==> src/rtl/mips_exec_pkg.sv <==
// Shared types for the MIPS execute stage: ALU opcodes, mul/div opcodes and
// the iterative unit's state encoding.
package mips_exec_pkg;

    localparam int DEF_DATA_W = 32;

    typedef enum logic [3:0] {
        ALU_AND = 4'd0,
        ALU_OR  = 4'd1,
        ALU_ADD = 4'd2,
        ALU_SUB = 4'd6,
        ALU_SLT = 4'd7,
        ALU_NOR = 4'd12
    } alu_op_t;

    typedef enum logic [2:0] {
        MD_NONE  = 3'd0,
        MD_MULTU = 3'd1,
        MD_DIVU  = 3'd2,
        MD_MFHI  = 3'd3,
        MD_MFLO  = 3'd4
    } md_op_t;

    typedef enum logic {
        MD_IDLE = 1'b0,
        MD_BUSY = 1'b1
    } md_state_t;

endpackage

==> src/rtl/iterative_muldiv.sv <==
// Iterative unsigned multiply/divide with HI/LO, one bit per cycle.
// Divider present only when EXEC_DIVIDER_EN is defined.
module iterative_muldiv
    import mips_exec_pkg::*;
#(
    parameter int DATA_W = DEF_DATA_W
) (
    input  logic              clk_i,
    input  logic              rst_i,
    input  logic              start_i,
    input  logic [2:0]        op_i,
    input  logic [DATA_W-1:0] a_i,
    input  logic [DATA_W-1:0] b_i,
    output logic              busy_o,
    output logic [DATA_W-1:0] hi_o,
    output logic [DATA_W-1:0] lo_o
);

    localparam int CNT_W = $clog2(DATA_W);

    md_state_t           state_q, state_d;
    logic [CNT_W-1:0]    cnt_q, cnt_d;
    logic [2*DATA_W-1:0] acc_q, acc_d;
    logic [DATA_W-1:0]   opnd_q, opnd_d;
    logic [DATA_W-1:0]   hi_q, hi_d, lo_q, lo_d;
    logic [DATA_W-1:0]   mul_add;
    logic [DATA_W:0]     mul_sum;
    logic [2*DATA_W-1:0] step_val;
`ifdef EXEC_DIVIDER_EN
    logic                isdiv_q, isdiv_d;
    logic [DATA_W:0]     div_shift, div_diff;
    logic                div_ge;
`endif

    // acc holds {partial product, multiplier} or {remainder, quotient/dividend}
    always_comb begin
        mul_add  = acc_q[0] ? opnd_q : '0;
        mul_sum  = {1'b0, acc_q[2*DATA_W-1:DATA_W]} + {1'b0, mul_add};
        step_val = {mul_sum, acc_q[DATA_W-1:1]};
`ifdef EXEC_DIVIDER_EN
        div_shift = acc_q[2*DATA_W-1:DATA_W-1];
        div_ge    = (div_shift >= {1'b0, opnd_q});
        div_diff  = div_shift - {1'b0, opnd_q};
        if (isdiv_q) begin
            step_val = div_ge ? {div_diff[DATA_W-1:0], acc_q[DATA_W-2:0], 1'b1}
                              : {div_shift[DATA_W-1:0], acc_q[DATA_W-2:0], 1'b0};
        end
`endif
    end

    always_comb begin
        state_d = state_q;
        cnt_d   = cnt_q;
        acc_d   = acc_q;
        opnd_d  = opnd_q;
        hi_d    = hi_q;
        lo_d    = lo_q;
`ifdef EXEC_DIVIDER_EN
        isdiv_d = isdiv_q;
`endif
        case (state_q)
            MD_IDLE: begin
                if (start_i && (op_i == MD_MULTU)) begin
                    acc_d   = {{DATA_W{1'b0}}, b_i};
                    opnd_d  = a_i;
                    cnt_d   = CNT_W'(DATA_W - 1);
                    state_d = MD_BUSY;
`ifdef EXEC_DIVIDER_EN
                    isdiv_d = 1'b0;
                end else if (start_i && (op_i == MD_DIVU)) begin
                    // divide by zero falls out naturally: quotient all ones, remainder = A
                    acc_d   = {{DATA_W{1'b0}}, a_i};
                    opnd_d  = b_i;
                    cnt_d   = CNT_W'(DATA_W - 1);
                    state_d = MD_BUSY;
                    isdiv_d = 1'b1;
`endif
                end
            end
            MD_BUSY: begin
                acc_d = step_val;
                if (cnt_q == '0) begin
                    hi_d    = step_val[2*DATA_W-1:DATA_W];
                    lo_d    = step_val[DATA_W-1:0];
                    state_d = MD_IDLE;
                end else begin
                    cnt_d = cnt_q - CNT_W'(1);
                end
            end
            default: state_d = MD_IDLE;
        endcase
    end

    always_ff @(posedge clk_i) begin
        if (rst_i) begin
            state_q <= MD_IDLE;
            cnt_q   <= '0;
            acc_q   <= '0;
            opnd_q  <= '0;
            hi_q    <= '0;
            lo_q    <= '0;
`ifdef EXEC_DIVIDER_EN
            isdiv_q <= 1'b0;
`endif
        end else begin
            state_q <= state_d;
            cnt_q   <= cnt_d;
            acc_q   <= acc_d;
            opnd_q  <= opnd_d;
            hi_q    <= hi_d;
            lo_q    <= lo_d;
`ifdef EXEC_DIVIDER_EN
            isdiv_q <= isdiv_d;
`endif
        end
    end

    assign busy_o = (state_q == MD_BUSY);
    assign hi_o   = hi_q;
    assign lo_o   = lo_q;

endmodule

==> src/rtl/execute_stage_muldiv.sv <==
// MIPS EX stage: forwarding, ALU, branch resolution, iterative MULTU/DIVU with
// HI/LO and a ready stall toward Decode. DIVU enabled by EXEC_DIVIDER_EN.
module execute_stage_muldiv
    import mips_exec_pkg::*;
#(
    parameter int DATA_W       = DEF_DATA_W,
    parameter int REG_ADDR_W   = 5,
    parameter int BRANCH_SHIFT = 2
) (
    input  logic                  clock,
    input  logic                  resetMachine,
    input  logic                  valid_Decode,
    output logic                  ready_Execute,
    input  logic [3:0]            aluOp_Decode,
    input  logic [2:0]            mdOp_Decode,
    input  logic [DATA_W-1:0]     dataA_Decode,
    input  logic [DATA_W-1:0]     dataB_Decode,
    input  logic [DATA_W-1:0]     fwdAData_Forward,
    input  logic                  fwdASel_Forward,
    input  logic [DATA_W-1:0]     fwdBData_Forward,
    input  logic                  fwdBSel_Forward,
    input  logic [DATA_W-1:0]     immediate_Decode,
    input  logic                  useImm_Decode,
    input  logic                  branch_Decode,
    input  logic [DATA_W-1:0]     pcPlus4_Decode,
    input  logic                  wrEn_Decode,
    input  logic [REG_ADDR_W-1:0] wrAddr_Decode,
    input  logic                  memRead_Decode,
    input  logic                  memWrite_Decode,
    input  logic                  memToReg_Decode,
    output logic                  branchTaken_Execute,
    output logic [DATA_W-1:0]     branchTarget_Execute,
    output logic                  valid_Execute,
    output logic [DATA_W-1:0]     result_Execute,
    output logic [DATA_W-1:0]     storeData_Execute,
    output logic                  wrEn_Execute,
    output logic [REG_ADDR_W-1:0] wrAddr_Execute,
    output logic                  memRead_Execute,
    output logic                  memWrite_Execute,
    output logic                  memToReg_Execute
);

    alu_op_t             alu_op;
    md_op_t              md_op;
    logic [DATA_W-1:0]   op_a, op_bf, op_b, alu_res, md_hi, md_lo, br_diff;
    logic                accept, md_busy, is_md;

    logic                  valid_q, valid_d;
    logic [DATA_W-1:0]     result_q, result_d;
    logic [DATA_W-1:0]     store_q, store_d;
    logic                  wr_en_q, wr_en_d;
    logic [REG_ADDR_W-1:0] wr_addr_q, wr_addr_d;
    logic                  mem_rd_q, mem_rd_d;
    logic                  mem_wr_q, mem_wr_d;
    logic                  mem2reg_q, mem2reg_d;

    assign alu_op        = alu_op_t'(aluOp_Decode);
    assign md_op         = md_op_t'(mdOp_Decode);
    assign ready_Execute = !md_busy;
    assign accept        = valid_Decode & ready_Execute;
    assign is_md         = (md_op == MD_MULTU) || (md_op == MD_DIVU);

    assign op_a  = fwdASel_Forward ? fwdAData_Forward : dataA_Decode;
    assign op_bf = fwdBSel_Forward ? fwdBData_Forward : dataB_Decode;
    assign op_b  = useImm_Decode ? immediate_Decode : op_bf;

    always_comb begin
        alu_res = '0;
        case (alu_op)
            ALU_AND: alu_res = op_a & op_b;
            ALU_OR:  alu_res = op_a | op_b;
            ALU_ADD: alu_res = op_a + op_b;
            ALU_SUB: alu_res = op_a - op_b;
            ALU_SLT: alu_res = {{(DATA_W-1){1'b0}}, ($signed(op_a) < $signed(op_b))};
            ALU_NOR: alu_res = ~(op_a | op_b);
            default: alu_res = '0;
        endcase
    end

    assign br_diff              = op_a - op_b;
    assign branchTaken_Execute  = accept & branch_Decode & (br_diff == '0);
    assign branchTarget_Execute = branchTaken_Execute
                                ? pcPlus4_Decode + (immediate_Decode << BRANCH_SHIFT) : '0;

    iterative_muldiv #(
        .DATA_W (DATA_W)
    ) u_muldiv (
        .clk_i   (clock),
        .rst_i   (resetMachine),
        .start_i (accept & is_md),
        .op_i    (mdOp_Decode),
        .a_i     (op_a),
        .b_i     (op_b),
        .busy_o  (md_busy),
        .hi_o    (md_hi),
        .lo_o    (md_lo)
    );

    // EX/MEM next state: a bubble unless an instruction is accepted this cycle
    always_comb begin
        valid_d   = 1'b0;
        result_d  = '0;
        store_d   = '0;
        wr_en_d   = 1'b0;
        wr_addr_d = '0;
        mem_rd_d  = 1'b0;
        mem_wr_d  = 1'b0;
        mem2reg_d = 1'b0;
        if (accept) begin
            valid_d   = 1'b1;
            store_d   = op_bf;
            wr_addr_d = wrAddr_Decode;
            wr_en_d   = wrEn_Decode & !is_md;
            mem_rd_d  = memRead_Decode & !is_md;
            mem_wr_d  = memWrite_Decode & !is_md;
            mem2reg_d = memToReg_Decode & !is_md;
            if (md_op == MD_MFHI)      result_d = md_hi;
            else if (md_op == MD_MFLO) result_d = md_lo;
            else if (!is_md)           result_d = alu_res;
        end
    end

    always_ff @(posedge clock) begin
        if (resetMachine) begin
            valid_q   <= 1'b0;
            result_q  <= '0;
            store_q   <= '0;
            wr_en_q   <= 1'b0;
            wr_addr_q <= '0;
            mem_rd_q  <= 1'b0;
            mem_wr_q  <= 1'b0;
            mem2reg_q <= 1'b0;
        end else begin
            valid_q   <= valid_d;
            result_q  <= result_d;
            store_q   <= store_d;
            wr_en_q   <= wr_en_d;
            wr_addr_q <= wr_addr_d;
            mem_rd_q  <= mem_rd_d;
            mem_wr_q  <= mem_wr_d;
            mem2reg_q <= mem2reg_d;
        end
    end

    assign valid_Execute     = valid_q;
    assign result_Execute    = result_q;
    assign storeData_Execute = store_q;
    assign wrEn_Execute      = wr_en_q;
    assign wrAddr_Execute    = wr_addr_q;
    assign memRead_Execute   = mem_rd_q;
    assign memWrite_Execute  = mem_wr_q;
    assign memToReg_Execute  = mem2reg_q;

endmodule

==> config.mk <==
export PLATFORM = ihp-sg13g2
export DESIGN_NAME = execute_stage_muldiv
export DESIGN_NICKNAME = d
export VERILOG_FILES = /design/src/rtl/mips_exec_pkg.sv /design/src/rtl/iterative_muldiv.sv /design/src/rtl/execute_stage_muldiv.sv
export SDC_FILE = /design/constraint.sdc
export NUM_CORES = 1
export LEC_CHECK = 0
export ABC_AREA = 1
export CAP_MARGIN = 25
export CORE_MARGIN = 20
export CORE_UTILIZATION = 40
export DETAILED_ROUTE_END_ITERATION = 12
export DONT_BUFFER_PORTS = 1
export GPL_TIMING_DRIVEN = 0
export MAX_ROUTING_LAYER = Metal4
export PLACE_DENSITY = 0.64
export REMOVE_ABC_BUFFERS = 1
export SYNTH_ARGS = -nofsm -noshare
export SYNTH_HDL_FRONTEND = slang
export SYNTH_SLANG_ARGS = --single-unit
==> constraint.sdc <==
create_clock -name clock -period 14.4 [get_ports clock]
set_input_delay 3.6 -clock clock [delete_from_list [all_inputs] [get_ports clock]]
set_output_delay 3.6 -clock clock [all_outputs]
set_load 0.02 [all_outputs]
==> summary.txt, run 1 <==
=================================================================================
Via count                                                                  16,600
First DRT Iteration DRCs                                                    1,087
Leakage power                                                             2830 nW
Number of global-route vias before repair                                  16,200
Initial cell density of the core                                            0.408
Highest ir drop seen on vdd                                               1.24 mV
Category of the worst setup path capture point                        output port
Most repeated cell in the gate-level netlist after synthesis              nand2_1
Min Tclk post-route                                                     12,420 ps
Clk network pwr share                                                       0.352
Final routed DRC violation total                                                0
Cell internal pwr                                                         1.41 mW
Final count of pins violating max slew                                          0
Sequential group share of total power                                       0.524
Clock sinks                                                                   240
Pre-CTS setup slack                                                       2040 ps
Maximum achievable frequency                                             80.5 MHz
Worst path setup slack after routing                                      1980 ps
Skew final                                                                7.99 ps
PortBufs                                                                        0
Wirelength, routed                                                        85.5 mm
RePlAce Congestion                                                          0.719
Global route overflow                                                           0
Most used flip-flop cell after synthesis                                 dfrbpq_1
Simple-gate area share of the yosys netlist                                 0.271
Largest net degree at the start of global routing                              73
Area Overhead vs Synth                                                      8.48%
Synth unique cells                                                             40
Number of antenna violations at the first check in global routing               1
Total inserted antenna cells                                                    0
Count of inserted tapcells                                                      0
Register clock-pin slew on the reported worst setup and hold paths          20 ps
Dominant combinational cell family by area after synthesis           simple AND/OR/NAND/NOR gates
Number of instances resized during post-cts repair                              0
Worst-path maximum fanout                                                       8
Setup repair after global routing missed its margin                         false
Synthesis-stage register bit count                                            240
Slowest cell on crit path                                                  nor3_2
Syn Area/Cell                                                          13.2 sq um
Average via count per standard cell                                          6.23
Clock root buffer master                                                   buf_16
Number of max-capacitance violations reported                                   0
Final Instance Count excl. Fillers                                          2,665
Max stage delay on crit path                                               240 ps
CP startpoint kind                                                   primary input
Sequential element share of the synthesized area                            0.372
Sw Pwr                                                                   0.376 mW
Number of rows in the core area                                                73
Fraction of post-synthesis cell area in the top cell type by area           0.372
Nets@finish                                                                 2,880
Share of layout cells above drive strength 1                               0.0919
Worst rel slew slack                                                        0.801
Wire per inst                                                        32.1 microns
Number of cells after detailed placement                                    2,624
TritonRoute pass-1 iters                                                        5
Die area                                                             103,000 sq um
Complex-gate fraction of the synthesized area                               0.196
Clock insertion delay at the later pin of the skew report                  270 ps
Multiplexer share of the synthesized area                                       0
ANT nets after route                                                            0
Worst hold path class                                                  reg -> reg
Most Frequent Cell on Critical Path                                       nand2_2
Number of buffers inserted by hold repair at cts                                0
HPWL after detailed placement                                             68.7 mm
Number of clock buffers inserted by TritonCTS                                  39
Metal3 routed WL                                                          38.7 mm
Switching fraction of total power                                           0.210
Area contributors post-synth                                         dfrbpq_1, o21ai_1, a21oi_1
Type of the worst setup path                                            in -> out
Launching element of the worst setup path                            useImm_Decode
Core Footprint                                                       77,500 sq um
Required time at the worst-slack endpoint                               10,800 ps
Length of routed Metal4 wiring                                            4.42 mm
Max-fanout violation count                                                      0
GRT Total Usage                                                             0.147
Final Cycle Share                                                           0.862
Post-route Metal2 wirelength                                              42.4 mm
Warnings from Yosys                                                             1
Power per standard cell area                                         52.3 nW/um^2
Run status                                                           finished, final reports clean
Die span in y                                                         321 microns
Global-route wire length before repair                                     124 mm
Most frequent cells after synthesis                                  nand2_1, o21ai_1, inv_1
Total Negative Setup Slacks                                                  0 ps
Combinational Power Share                                                   0.124
TritonCTS clock tree                                                        built
Count of endpoints failing setup in the final report                            0
Post-synthesis cell area                                             31,600 sq um
Clock H-tree levels                                                             3
Xor/xnor cell area share of the yosys netlist                              0.0455
I/O pin count                                                                 323
Critical Path AT                                                          8820 ps
R2r startpoint                                                       u_muldiv.acc_q[0]
Hold wc startpoint                                                   u_muldiv.lo_o[3]
Number of buffers added for setup after CTS                                     0
Width of the die                                                      321 microns
CTS max path bufs                                                               3
Biggest area consumer among synthesized cells                            dfrbpq_1
Tightest Pin Transition                                                    498 ps
Count of endpoints failing hold in the final timing report                      0
Instance count of the mapped netlist                                        2,391
=================================================================================
==> worst max-delay path: cells and delay by family <==
family / cells / cell delay (ps)
AND/OR/NAND/NOR: 60 / 4090
buffers and inverters: 7 / 1130
==> logic make-up (layout without fill, tap and decap cells) <==
family                 count (synthesis)  in the layout
AND/OR/NAND/NOR                      987            987
AO/OA/AOI/OAI                        624            624
buffers and inverters                440            475
flip-flops                           240            240
XOR/XNOR                              99             99
other                                  1            240
==> per-stage QoR <==
step / util / cell area (sq um) / power [mW] / hold slack (ps)
global route: 0.443 / 34300 / 1.84 / 300
CTS: 0.443 / 34300 / 1.79 / 286
global placement: 0.404 / 31300 / 1.15 / 277
detailed placement: 0.419 / 32400 / 1.16 / 279
floorplan: - / 31300 / 1.10 / 268
finish: 0.443 / 34300 / 1.79 / 286
==> layout by cell type, fill, tap and decap left out, types with 39 or more instances in the layout <==
| master | netlist | layout |
|---|---|---|
| xnor2_1 | 70 | 70 |
| nor2_1 | 241 | 241 |
| o21ai_1 | 250 | 250 |
| a221oi_1 | 39 | 39 |
| nand2b_1 | 137 | 137 |
| inv_1 | 245 | 245 |
| nand3_1 | 60 | 60 |
| buf_1 | 109 | 160 |
| buf_16 | 9 | 41 |
| nand2_2 | 76 | 76 |
| dfrbpq_1 | 240 | 240 |
| a21oi_1 | 241 | 241 |
| a22oi_1 | 47 | 47 |
| tiehi | 1 | 240 |
| nand2_1 | 295 | 295 |
==> metal layers <==
| layer | vias to the layer above | track usage | share of wire |
|---|---|---|---|
| Metal1 | 8275 | - | - |
| Metal2 | 7718 | 0.258 | 0.50 |
| Metal3 | 615 | 0.173 | 0.45 |
| Metal4 | 0 | 0.00353 | 0.052 |
| Metal5 | - | - | 0 |
==> final cells by class <==
class	count	area (sq um)
Fill cell	4850	43200
Multi-Input combinational cell	1710	16200
Sequential cell	240	11800
Clock buffer	41	1860
Tie cell	240	1740
Inverter	274	1590
Timing Repair Buffer	160	1160
==> state kept, by name (all words and copies together) (netlist names) <==
| register | cells |
|---|---|
| u_muldiv.opnd_q | 32 |
| u_muldiv.lo_o | 32 |
| wrEn_Execute | 1 |
| result_Execute | 32 |
| u_muldiv.cnt_q | 5 |
| wrAddr_Execute | 5 |
| u_muldiv.busy_o | 1 |
| u_muldiv.hi_o | 32 |
| memToReg_Execute | 1 |
| u_muldiv.acc_q | 64 |
| memWrite_Execute | 1 |
| storeData_Execute | 32 |
| memRead_Execute | 1 |
| valid_Execute | 1 |
==> path summary, 6_finish.rpt <==
kind,to,slack (ps),depth (start not counted)
worst max-delay path,branchTarget_Execute[18],1980,67
worst min-delay path,u_muldiv.lo_o[3],290,2
worst max register to register,u_muldiv.acc_q[61],9510,45
worst min register to register,u_muldiv.lo_o[3],290,2
==> power groups by stage <==
stage / clock (mW) / combinational [mW] / sequential, mW
2_1_floorplan: 0 / 0.159 / 0.944
3_3_place_gp: 0 / 0.203 / 0.949
3_5_place_dp: 0 / 0.217 / 0.947
4_1_cts: 0.632 / 0.218 / 0.940
5_1_grt: 0.656 / 0.245 / 0.941
6_report: 0.631 / 0.222 / 0.940
(Power assumes the default switching activity.)
==> run 2, diff against run 1 <==
CELL_PAD_IN_SITES_DETAIL_PLACEMENT = 0   (was default)
CELL_PAD_IN_SITES_GLOBAL_PLACEMENT = 1   (was default)
PLACE_DENSITY = 0.78   (was 0.64)
==> summary.txt, run 2 (synthesized netlist as in run 1, its figures left out) <==
=================================================================================
Run status                                                           finished, final reports clean
Global route overflow                                                           0
First DRT Iteration DRCs                                                      883
CTS max path bufs                                                               3
Area Overhead vs Synth                                                      8.59%
Number of rows in the core area                                                73
Total of fill cells in the finished design                                  4,796
Worst path setup slack after routing                                      2010 ps
Worst-path maximum fanout                                                       8
Required time at the worst-slack endpoint                               10,800 ps
Wire per inst                                                        31.4 microns
Maximum achievable frequency                                             80.7 MHz
Number of buffers added for setup after CTS                                     0
Sw Pwr                                                                   0.375 mW
Highest ir drop seen on vdd                                              0.999 mV
ANT nets after route                                                            0
Final count of pins violating max slew                                          0
TritonRoute pass-1 iters                                                        4
Combinational Power Share                                                   0.123
Final Cycle Share                                                           0.861
Width of the die                                                      321 microns
Count of inserted tapcells                                                      0
Initial cell density of the core                                            0.408
Reg area                                                             11,800 sq um
Largest net degree at the start of global routing                              73
Max stage delay on crit path                                               250 ps
TritonCTS clock tree                                                        built
Number of antenna violations at the first check in global routing               0
Worst rel slew slack                                                        0.831
Pre-CTS setup slack                                                       2010 ps
Share of layout cells above drive strength 1                               0.0918
Number of instances resized during post-cts repair                              0
Switching fraction of total power                                           0.210
Global-route wire length before repair                                     121 mm
Final routed DRC violation total                                                0
PortBufs                                                                        0
Critical Path AT                                                          8790 ps
Most common cell after layout, fill and taps aside                        nand2_1
GRT Total Usage                                                             0.143
Total inserted antenna cells                                                    0
Most Frequent Cell on Critical Path                                       nand2_2
Sequential group share of total power                                       0.525
Type of the worst setup path                                            in -> out
Power per standard cell area                                         52.2 nW/um^2
Most frequent cells in the layout                                    nand2_1, o21ai_1, inv_1
Register clock-pin slew on the reported worst setup and hold paths          20 ps
Combined area of the multi-input logic cells                         16,200 sq um
Core Footprint                                                       77,500 sq um
Clock sinks                                                                   240
Number of global-route vias before repair                                  15,900
Slowest cell on crit path                                                  nor3_2
Via count                                                                  16,200
Nets@finish                                                                 2,885
CP startpoint kind                                                   primary input
Average via count per standard cell                                          6.08
Die area                                                             103,000 sq um
Count of endpoints failing setup in the final report                            0
Worst hold path class                                                  reg -> reg
HPWL after detailed placement                                             68.0 mm
Skew final                                                                7.65 ps
Wirelength, routed                                                        83.8 mm
Number of max-capacitance violations reported                                   0
Min Tclk post-route                                                     12,390 ps
Clock insertion delay at the later pin of the skew report                  270 ps
Setup repair after global routing missed its margin                         false
Number of buffers inserted by hold repair at cts                                0
I/O pin count                                                                 323
Clk network pwr share                                                       0.353
Clock H-tree levels                                                             3
Clock root buffer master                                                   buf_16
Leakage power                                                             2840 nW
Category of the worst setup path capture point                        output port
Number of flip-flops in the largest register                                   64
Tightest Pin Transition                                                    425 ps
Most flops, register                                                 u_muldiv.acc_q
Max-fanout violation count                                                      0
RePlAce Congestion                                                          0.712
Cell internal pwr                                                         1.41 mW
Total Negative Setup Slacks                                                  0 ps
Count of endpoints failing hold in the final timing report                      0
Number of clock buffers inserted by TritonCTS                                  39
Die span in y                                                         321 microns
=================================================================================
==> run 2: cell types whose count changed in the layout (fill, tap and decap cells not counted), sizes merged <==
cell  before  now
buf      201  206
==> run 2: path summary, 6_finish.rpt <==
check	startpoint	to	slack (ps)	cells after the start
worst max-delay path	useImm_Decode	branchTarget_Execute[18]	2010	62
worst min-delay path	u_muldiv.lo_o[17]	u_muldiv.lo_o[17]	290	2
worst max register to register	u_muldiv.acc_q[0]	u_muldiv.acc_q[61]	9560	45
worst min register to register	u_muldiv.lo_o[17]	u_muldiv.lo_o[17]	290	2
==> run 2: cell type report <==
class	instances	share of cell area
clock buffer	41	0.0542
inverter	274	0.0463
multi-input combinational	1710	0.471
sequential	240	0.342
tie	240	0.0507
timing repair buffer	165	0.0349
==> run 2: per-layer routing <==
layer | wire length, microns | part of all wire | track usage
Metal5 | 0 | 0 | -
Metal4 | 3630 | 0.043 | 0.00394
Metal3 | 38700 | 0.46 | 0.173
Metal2 | 41500 | 0.50 | 0.244
==> run 2: critical path: cells and delay by family <==
family / cells / cell delay [ps]
AND/OR/NAND/NOR: 52 / 3600
buffers and inverters: 8 / 1280
AO/OA/AOI/OAI: 1 / 170
XOR/XNOR: 1 / 130
==> run 2: stage by stage <==
step                      cells  cell area (sq um)  utilization  power (mW)  hold WS, ps
final                      2670              34300        0.443        1.79          286
after CTS                  2670              34300        0.443        1.79          288
after floorplan            2464              31300            -        1.10          268
after detailed placement   2629              32500        0.419        1.16          281
after global placement     2464              31300        0.404        1.15          278
after global routing       2670              34300        0.443        1.84          302
==> run 2: power groups by stage <==
stage | registers [mW] | clock network (mW) | logic [mW]
finish | 0.940 | 0.632 | 0.220
global route | 0.941 | 0.658 | 0.244
CTS | 0.940 | 0.635 | 0.218
detailed placement | 0.947 | 0 | 0.216
global placement | 0.949 | 0 | 0.204
floorplan | 0.944 | 0 | 0.159
==> run 3, diff against run 2 <==
CORE_UTILIZATION = 30   (was 40)
PLACE_DENSITY = 0.63   (was 0.78)
==> summary.txt, run 3 (synthesized netlist as in run 1, its figures left out) <==
=================================================================================
Leakage power                                                             4470 nW
Power per standard cell area                                         52.5 nW/um^2
First DRT Iteration DRCs                                                      904
Clock sinks                                                                   240
Count of endpoints failing hold in the final timing report                      0
Tightest Pin Transition                                                    427 ps
Maximum achievable frequency                                             81.2 MHz
CP startpoint kind                                                   primary input
Die span in y                                                         365 microns
HPWL after detailed placement                                             73.1 mm
GRT Total Usage                                                             0.120
Total inserted antenna cells                                                    0
Average via count per standard cell                                          5.99
Max stage delay on crit path                                               320 ps
I/O pin count                                                                 323
Number of max-capacitance violations reported                                   0
Wirelength, routed                                                        89.8 mm
Number of antenna violations at the first check in global routing               0
Area Overhead vs Synth                                                      8.57%
Most common cell after layout, fill and taps aside                        nand2_1
Global-route wire length before repair                                     128 mm
Clock H-tree levels                                                             3
Most frequent cells in the layout                                    nand2_1, o21ai_1, inv_1
Via count                                                                  16,000
Total Negative Setup Slacks                                                  0 ps
Core Footprint                                                       104,000 sq um
Number of flip-flops in the largest register                                   64
Total power                                                               1.80 mW
ANT nets after route                                                            0
Share of layout cells above drive strength 1                               0.0918
Post-route Metal2 wirelength                                              46.9 mm
TritonCTS clock tree                                                        built
RePlAce Congestion                                                          0.649
Placed cell areas                                                    32,500 sq um
Highest ir drop seen on vdd                                               1.71 mV
Metal3 routed WL                                                          38.8 mm
Number of clock buffers inserted by TritonCTS                                  39
Clock insertion delay at the later pin of the skew report                  270 ps
Worst-path maximum fanout                                                       8
Most Frequent Cell on Critical Path                                       nand2_2
Slowest cell on crit path                                                  nor3_1
Number of rows in the core area                                                85
Die area                                                             133,000 sq um
Type of the worst setup path                                            in -> out
Worst rel slew slack                                                        0.830
Final routed DRC violation total                                                0
Number of buffers added for setup after CTS                                     0
Width of the die                                                      365 microns
Hold WS                                                                    286 ps
Count of endpoints failing setup in the final report                            0
Critical Path AT                                                          8720 ps
Run status                                                           finished, final reports clean
Length of routed Metal4 wiring                                            4.12 mm
Initial cell density of the core                                            0.304
Final Cycle Share                                                           0.855
Wire per inst                                                        33.6 microns
Number of buffers inserted by hold repair at cts                                0
Register clock-pin slew on the reported worst setup and hold paths          20 ps
Clock root buffer master                                                   buf_16
Worst hold path class                                                  reg -> reg
Setup repair after global routing missed its margin                         false
Min Tclk post-route                                                     12,320 ps
PortBufs                                                                        0
Max-fanout violation count                                                      0
Category of the worst setup path capture point                        output port
Required time at the worst-slack endpoint                               10,800 ps
Largest net degree at the start of global routing                              73
Most flops, register                                                 u_muldiv.acc_q
Global route overflow                                                           0
Number of instances resized during post-cts repair                              0
Post-layout instance area                                            34,300 sq um
Number of global-route vias before repair                                  16,200
Hold Path Cell Cnt                                                              2
Count of inserted tapcells                                                      0
CTS max path bufs                                                               3
TritonRoute pass-1 iters                                                        5
Skew final                                                                7.33 ps
Nets@finish                                                                 2,884
Number of cell instances on the worst register-to-register path                45
Final count of pins violating max slew                                          0
=================================================================================
## run 3: area by class of cell
type	count	area, sq um
inverter	274	1590
tie	240	1740
multi-input combinational	1710	16200
sequential	240	11800
clock buffer	41	1860
fill	7047	69800
timing repair buffer	164	1190
## run 3: critical path, delay by kind of cell
kind          cells  cell delay (ps)
buf+inv           6              950
simple gates     60             4190
## run 3: per-layer routing
| layer | vias to the layer above | share of wire | global-route usage |
|---|---|---|---|
| Metal5 | - | 0 | - |
| Metal2 | 7268 | 0.52 | 0.211 |
| Metal3 | 414 | 0.43 | 0.137 |
| Metal4 | 0 | 0.046 | 0.00656 |
| Metal1 | 8293 | - | - |
## run 3: worst paths after layout
kind | from | end | slack, ps
worst min register to register | u_muldiv.lo_o[12] | u_muldiv.lo_o[12] | 290
worst max register to register | u_muldiv.acc_q[0] | u_muldiv.acc_q[61] | 9510
worst min-delay path | u_muldiv.lo_o[12] | u_muldiv.lo_o[12] | 290
worst max-delay path | useImm_Decode | branchTarget_Execute[1] | 2080
## run 3: report_power, final
group / internal, mW / total (mW) / switching (mW)
Clock: 0.415 / 0.638 / 0.220
Sequential: 0.927 / 0.940 / 0.0125
Combinational: 0.0715 / 0.222 / 0.151
## run 3: metrics by stage
stage	instances	util	setup WS, ps
after floorplan	2464	-	2150
after global placement	2464	0.300	389
after detailed placement	2628	0.312	1960
after CTS	2669	0.330	1930
after global routing	2669	0.330	1370
final	2669	0.330	2080
